**src/rtl/tomasulo_rs_multi.sv**
```systemverilog
// Multi-CDB reservation station with flush, dispatch back-pressure and occupancy count.
// Define TOMASULO_RS_AGE_ORDER_EN for oldest-first issue via an age matrix; otherwise the lowest index issues first.

module tomasulo_rs_multi_entry #(
  parameter int CDB_N = 2,
  parameter int W     = 32,
  parameter int TAG_W = 4,
  parameter int FLD_W = 34
) (
  input  logic                        clk,
  input  logic                        rst_n,
  input  logic                        flush,
  input  logic                        alloc,
  input  logic                        issue,
  input  logic [FLD_W-1:0]            dis_fld,
  input  logic [1:0]                  dis_src_busy,
  input  logic [1:0][TAG_W-1:0]       dis_src_tag,
  input  logic [1:0][W-1:0]           dis_src_data,
  input  logic [CDB_N-1:0]            cdb_vld,
  input  logic [CDB_N-1:0][TAG_W-1:0] cdb_tag,
  input  logic [CDB_N-1:0][W-1:0]     cdb_wdata,
  output logic                        vld,
  output logic                        rdy,
  output logic [FLD_W-1:0]            fld,
  output logic [1:0][W-1:0]           src_data
);
  logic                  vld_q, vld_d, rdy_q, rdy_d;
  logic [FLD_W-1:0]      fld_q, fld_d;
  logic [1:0]            busy_q, busy_d, hit;
  logic [1:0][TAG_W-1:0] tag_q, tag_d;
  logic [1:0][W-1:0]     data_q, data_d, cap;

  always_comb begin
    fld_d  = fld_q;
    busy_d = busy_q;
    tag_d  = tag_q;
    data_d = data_q;
    hit    = '0;
    cap    = '0;
    if (alloc) begin
      fld_d  = dis_fld;
      busy_d = dis_src_busy;
      tag_d  = dis_src_tag;
      data_d = dis_src_data;
    end
    // Incoming entry snoops too; scanning high-to-low leaves the lowest matching port in cap.
    if (alloc || vld_q) begin
      for (int s = 0; s < 2; s++) begin
        for (int p = CDB_N-1; p >= 0; p--) begin
          if (busy_d[s] && cdb_vld[p] && cdb_tag[p] == tag_d[s]) begin
            hit[s] = 1'b1;
            cap[s] = cdb_wdata[p];
          end
        end
      end
      for (int s = 0; s < 2; s++) begin
        if (hit[s]) begin
          busy_d[s] = 1'b0;
          data_d[s] = cap[s];
        end
      end
    end
    if (flush || issue) begin
      vld_d = 1'b0;
      rdy_d = 1'b0;
    end else begin
      vld_d = vld_q | alloc;
      rdy_d = (vld_q | alloc) & ~|busy_d;
    end
  end

  always_ff @(posedge clk or negedge rst_n) begin
    if (!rst_n) begin
      vld_q <= 1'b0;
      rdy_q <= 1'b0;
    end else begin
      vld_q <= vld_d;
      rdy_q <= rdy_d;
    end
  end

  always_ff @(posedge clk) begin
    fld_q  <= fld_d;
    busy_q <= busy_d;
    tag_q  <= tag_d;
    data_q <= data_d;
  end

  assign vld      = vld_q;
  assign rdy      = rdy_q;
  assign fld      = fld_q;
  assign src_data = data_q;
endmodule

module tomasulo_rs_multi #(
  parameter int N       = 8,
  parameter int CDB_N   = 2,
  parameter int W       = 32,
  parameter int TAG_W   = 4,
  parameter int ROBID_W = 4,
  parameter int OPC_W   = 5,
  parameter int REG_W   = 5,
  parameter int IMM_W   = 16
) (
  input  logic                     clk,
  input  logic                     rst_n,
  input  logic                     dis_vld,
  output logic                     dis_rdy,
  input  logic [OPC_W-1:0]         dis_opcode,
  input  logic [REG_W-1:0]         dis_wa,
  input  logic [IMM_W-1:0]         dis_imm,
  input  logic [ROBID_W-1:0]       dis_robid,
  input  logic [TAG_W-1:0]         dis_tag,
  input  logic [1:0]               dis_src_busy,
  input  logic [2*TAG_W-1:0]       dis_src_tag,
  input  logic [2*W-1:0]           dis_src_data,
  input  logic [CDB_N-1:0]         cdb_vld,
  input  logic [CDB_N*TAG_W-1:0]   cdb_tag,
  input  logic [CDB_N*W-1:0]       cdb_wdata,
  output logic                     cdb_req,
  input  logic                     cdb_gnt,
  input  logic                     flush,
  output logic                     iss_vld_r,
  output logic [OPC_W-1:0]         iss_op,
  output logic [REG_W-1:0]         iss_wa,
  output logic [IMM_W-1:0]         iss_imm,
  output logic [ROBID_W-1:0]       iss_robid,
  output logic [TAG_W-1:0]         iss_tag,
  output logic [2*W-1:0]           iss_rdata,
  output logic [$clog2(N+1)-1:0]   occ_r
);
  localparam int FLD_W = OPC_W + REG_W + IMM_W + ROBID_W + TAG_W;
  localparam int OCC_W = $clog2(N+1);

  logic [N-1:0]            vld, rdy, ready, alloc_oh, sel_oh, issue_oh;
  logic [N-1:0][FLD_W-1:0] e_fld;
  logic [N-1:0][2*W-1:0]   e_data;
  logic [FLD_W-1:0]        dis_fld;
  logic                    alloc_en, grant;

  logic             iss_vld_q, iss_vld_d;
  logic [FLD_W-1:0] iss_fld_q, iss_fld_d;
  logic [2*W-1:0]   iss_data_q, iss_data_d;
  logic [OCC_W-1:0] occ_q, occ_d;

  assign dis_fld  = {dis_opcode, dis_wa, dis_imm, dis_robid, dis_tag};
  assign dis_rdy  = ~&vld;
  assign alloc_en = dis_vld & dis_rdy & ~flush;
  assign alloc_oh = ~vld & (vld + N'(1)) & {N{alloc_en}};
  assign ready    = vld & rdy;
  assign cdb_req  = |ready & ~flush;
  assign grant    = cdb_req & cdb_gnt;
  assign issue_oh = sel_oh & {N{grant}};

`ifdef TOMASULO_RS_AGE_ORDER_EN
  // age_q[i][j] set: entry i was dispatched before entry j.
  logic [N-1:0][N-1:0] age_q, age_d;

  always_comb begin
    age_d = age_q;
    for (int k = 0; k < N; k++) begin
      if (alloc_oh[k]) begin
        for (int j = 0; j < N; j++) begin
          age_d[k][j] = 1'b0;
          age_d[j][k] = (j != k);
        end
      end
    end
  end

  always_ff @(posedge clk or negedge rst_n) begin
    if (!rst_n) age_q <= '0;
    else        age_q <= age_d;
  end

  always_comb begin
    sel_oh = '0;
    for (int i = 0; i < N; i++)
      sel_oh[i] = ready[i] & ~|(ready & ~age_q[i] & ~(N'(1) << i));
  end
`else
  assign sel_oh = ready & (~ready + N'(1));
`endif

  for (genvar g = 0; g < N; g++) begin : g_ent
    tomasulo_rs_multi_entry #(
      .CDB_N(CDB_N), .W(W), .TAG_W(TAG_W), .FLD_W(FLD_W)
    ) u_ent (
      .clk          (clk),
      .rst_n        (rst_n),
      .flush        (flush),
      .alloc        (alloc_oh[g]),
      .issue        (issue_oh[g]),
      .dis_fld      (dis_fld),
      .dis_src_busy (dis_src_busy),
      .dis_src_tag  (dis_src_tag),
      .dis_src_data (dis_src_data),
      .cdb_vld      (cdb_vld),
      .cdb_tag      (cdb_tag),
      .cdb_wdata    (cdb_wdata),
      .vld          (vld[g]),
      .rdy          (rdy[g]),
      .fld          (e_fld[g]),
      .src_data     (e_data[g])
    );
  end

  always_comb begin
    iss_vld_d  = grant;
    iss_fld_d  = iss_fld_q;
    iss_data_d = iss_data_q;
    for (int i = 0; i < N; i++) begin
      if (issue_oh[i]) begin
        iss_fld_d  = e_fld[i];
        iss_data_d = e_data[i];
      end
    end
    if (flush) occ_d = '0;
    else       occ_d = occ_q + OCC_W'(alloc_en) - OCC_W'(grant);
  end

  always_ff @(posedge clk or negedge rst_n) begin
    if (!rst_n) begin
      iss_vld_q <= 1'b0;
      occ_q     <= '0;
    end else begin
      iss_vld_q <= iss_vld_d;
      occ_q     <= occ_d;
    end
  end

  always_ff @(posedge clk) begin
    iss_fld_q  <= iss_fld_d;
    iss_data_q <= iss_data_d;
  end

  assign iss_vld_r = iss_vld_q;
  assign occ_r     = occ_q;
  assign iss_rdata = iss_data_q;
  assign {iss_op, iss_wa, iss_imm, iss_robid, iss_tag} = iss_fld_q;
endmodule

```
**config.mk**
```make
export PLATFORM = asap7
export DESIGN_NAME = tomasulo_rs_multi
export DESIGN_NICKNAME = d
export VERILOG_FILES = /design/src/rtl/tomasulo_rs_multi.sv
export SDC_FILE = /design/constraint.sdc
export NUM_CORES = 2
export LEC_CHECK = 0
export BUFFER_PORTS_ARGS = -buffer_cell BUFx2_ASAP7_75t_R
export CAP_MARGIN = 20
export CORE_MARGIN = 3
export CORE_UTILIZATION = 26
export CORNER = BC
export DETAILED_ROUTE_END_ITERATION = 6
export GPL_TIMING_DRIVEN = 0
export PLACE_DENSITY = 0.54
export SLEW_MARGIN = 30
export SYNTH_ARGS = -nofsm -noshare
export SYNTH_HDL_FRONTEND = slang
export SYNTH_HIERARCHICAL = 1
export SYNTH_MINIMUM_KEEP_SIZE = 0
export SYNTH_SLANG_ARGS = --single-unit
```
**constraint.sdc**
```tcl
# times in ps, capacitances in fF
create_clock -name clk -period 1150 [get_ports clk]
set_clock_uncertainty 15 [all_clocks]
set_input_delay 230 -clock clk [delete_from_list [all_inputs] [get_ports clk]]
set_output_delay 230 -clock clk [all_outputs]
set_load 5 [all_outputs]
```
==> flow_summary.json <==
{
  "first_pass_iters": 7,
  "yosysSeqAreaShare_pct": 32.8,
  "gp_congestion": 0.679,
  "cts_root_buf": "BUFx16f",
  "cts-buffers-inserted": 54,
  "die_h_um": 64.2,
  "p_per_area_mw_per_mm2": 3910,
  "rows": 214,
  "final.period_utilization_pct": 56.1,
  "drt_iter0_drc": 2364,
  "drive_gt1_share_pct": 38.1,
  "die-area_mm2": 0.00412,
  "cts_tree": "done",
  "wirelength_mm": 39.3,
  "max_freq_mhz": 1550,
  "crit_arrival_ps": 401,
  "tightestPinTransition_ps": 153,
  "globalRouteOverflowTotal": 0,
  "drv_slew": 0,
  "synthDominantCellAreaShare_pct": 31.8,
  "avgSynthCellArea_um2": 0.119,
  "grt_max_degree": 33,
  "status": "finished clean",
  "ys_ff_latch": 983,
  "worstPathRequired_ps": 905,
  "synth_largest_area_cell": "DFFHQNx1",
  "vias_per_cell": 9.14,
  "slew_headroom_pct": 52.1,
  "grt.total_usage_pct": 10.8,
  "seq_area_um2": 288,
  "portBuffers": 291,
  "synthToLayoutAreaGrowth_pct": 8.23,
  "wl_per_cell_um": 4.66,
  "setup_viol": 0,
  "p_total_mw": 3.73,
  "first_global_vias": 63757,
  "dpl.hpwl_mm": 30.7,
  "cts_max_path_buffers": 3,
  "crit_path_start_kind": "input pin",
  "period_minus_slack_ps": 646,
  "path_clk_slew_ps": 15,
  "yosysMostFrequentCell": "INVx1",
  "hold_path.startpoint": "g_ent[4].u_ent/src_data[55]$_DFF_P_",
  "finalNetCount": 7936,
  "drc": 0,
  "die_x_um": 64.2,
  "crit_path_end_kind": "primary output",
  "initial_core_util_pct": 26.2,
  "ctsResizeCount": 0,
  "fillers": 15283,
  "hold_violations": 0,
  "synth_cells": 7389,
  "rsz0062_at_grt": "no",
  "cts.sinks": 983,
  "r2r-start": "g_ent[2].u_ent/vld$_DFF_PN0_",
  "fp.coreArea_mm2": 0.00336,
  "yosys-top-cells-area": "DFFHQNx1 (32%), AO21x1 (9.9%), AND2x2 (7.8%), OA21x2 (6.7%), AO221x1 (6.0%)",
  "htreeDepth": 2,
  "drv_cap": 0,
  "vias": 77085,
  "cts_setup_buffers": 0,
  "synth.distinct_cells": 55,
  "crit_type": "in -> out",
  "cp_max_fo": 9,
  "pin_count": 292,
  "cts-hold-fix-buffers": 0,
  "critPathLaunch": "flush",
  "synth_commonest_cells": "INVx1 (1017), AO21x1 (998), DFFHQNx1 (962)",
  "fin_tns_setup_ps": 0,
  "grt_pass1_wl_mm": 50.6,
  "multi_input_area_um2": 493,
  "clk-insertion-delay-late_ps": 85,
  "dominantRegCellSynth": "DFFHQNx1",
  "syn_area_um2": 881,
  "async_flop_share_pct": 2.14,
  "p_leak_nw": 684,
  "hold_path_class": "reg -> reg",
  "ys_warn_count": 40,
  "antenna_left": 0,
  "ir_drop_v": 0.00205,
  "n_antenna_cell": 0
}
[where the power goes]
| part | internal (mW) | leakage, nW | switching (mW) | total [mW] |
|---|---|---|---|---|
| clock | 0.789 | 31.9 | 0.521 | 1.31 |
| combinational | 0.393 | 499 | 0.437 | 0.831 |
| sequential | 1.52 | 153 | 0.0654 | 1.59 |
| total | 2.70 | 684 | 1.02 | 3.73 |
[worst max-delay path, cell delays in order]
cell    delay [ps]
BUFx2           22
BUFx2           38
INVx1           36
AND2x2          33
BUFx2           23
[logic make-up (layout without fill, tap and decap cells)]
| group | after synthesis | count (layout) | synth area share [%] |
|---|---|---|---|
| buffers and inverters | 1687 | 2079 | 11.3 |
| other | 9 | 21 | 0.0447 |
| XOR/XNOR | 122 | 122 | 2.24 |
| AO/OA/AOI/OAI | 2851 | 2851 | 35.8 |
| adder cells (fa/ha/maj) | 1 | 1 | 0.0232 |
| AND/OR/NAND/NOR | 1736 | 1736 | 17.9 |
| flip-flops | 983 | 983 | 32.8 |
[routing by layer]
layer / part of all wire, % / wire, um / GRT usage, %
M4: 18 / 6920 / 6.37
M3: 41 / 16200 / 19.1
M2: 33 / 13200 / 22.9
M6: 0.39 / 154 / 0.332
M7: 0.081 / 32 / 0.0267
M5: 7.3 / 2860 / 4.82
[placed cells by master, fill, tap and decap left out, types with 31 or more instances in the layout]
master / Yosys / routed
INVx1: 1017 / 1017
AO21x1: 998 / 998
DFFHQNx1: 962 / 962
AND2x2: 787 / 787
BUFx2: 478 / 775
OA21x2: 574 / 574
AO221x1: 360 / 360
NAND2x1: 255 / 255
AND3x1: 216 / 216
OR3x1: 216 / 216
OA211x2: 213 / 213
AO32x1: 200 / 200
OAI21x1: 133 / 133
BUFx3: 125 / 125
XNOR2x2: 81 / 81
AO22x1: 79 / 79
AOI21x1: 77 / 77
BUFx24: 0 / 57
OR2x2: 54 / 54
OAI22x1: 51 / 51
NOR2x1: 48 / 48
OR4x1: 45 / 45
AO222x2: 43 / 43
AOI211x1: 43 / 43
OA22x2: 32 / 32
XOR2x2: 31 / 31
[state kept, by name (all words and copies together), names as in the netlist]
signal / flops
g_ent.u_ent/busy_q: 16
g_ent.u_ent/fld: 272
g_ent.u_ent/rdy: 8
g_ent.u_ent/src_data: 512
g_ent.u_ent/tag_q: 64
g_ent.u_ent/vld: 8
iss_fld_q: 34
iss_rdata: 64
iss_vld_r: 1
occ_r: 4
[metrics by stage]
stage	setup WS (ps)	cells	cell area, um^2	util (%)	hold WS (ps)
finish	504	8437	953	28.4	23.9
global route	510	8437	953	28.4	24.5
CTS	521	8437	953	28.4	23.7
detailed placement	475	8336	921	27.4	23.4
global placement	476	8336	921	27.4	22.9
floorplan	595	7401	881	-	21.0
[path summary, 6_finish.rpt]
kind	endpoint	slack, ps	cells after the start
max	cdb_req	504	5
min in group asynchronous	g_ent[3].u_ent/rdy$_DFF_PN0_	137	1
max reg2reg	g_ent[7].u_ent/src_data[26]$_DFF_P_	573	18
min	g_ent[4].u_ent/src_data[55]$_DFF_P_	24	1
min reg2reg	g_ent[4].u_ent/src_data[55]$_DFF_P_	24	1
max in group asynchronous	occ_r[1]$_DFF_PN0_	939	1
[area by class of cell]
class                   instances  share of cell area (%)
clock inverters                16                   0.197
plain buffers                 651                    5.60
repair buffers                291                    2.23
tie cells                      21                  0.0964
well taps                     644                    1.97
clock buffers                  85                    3.15
flip-flops and latches        983                    30.3
multi-input cells            4710                    51.7
inverters                    1036                    4.81
Power figures use the tool's default switching activity.
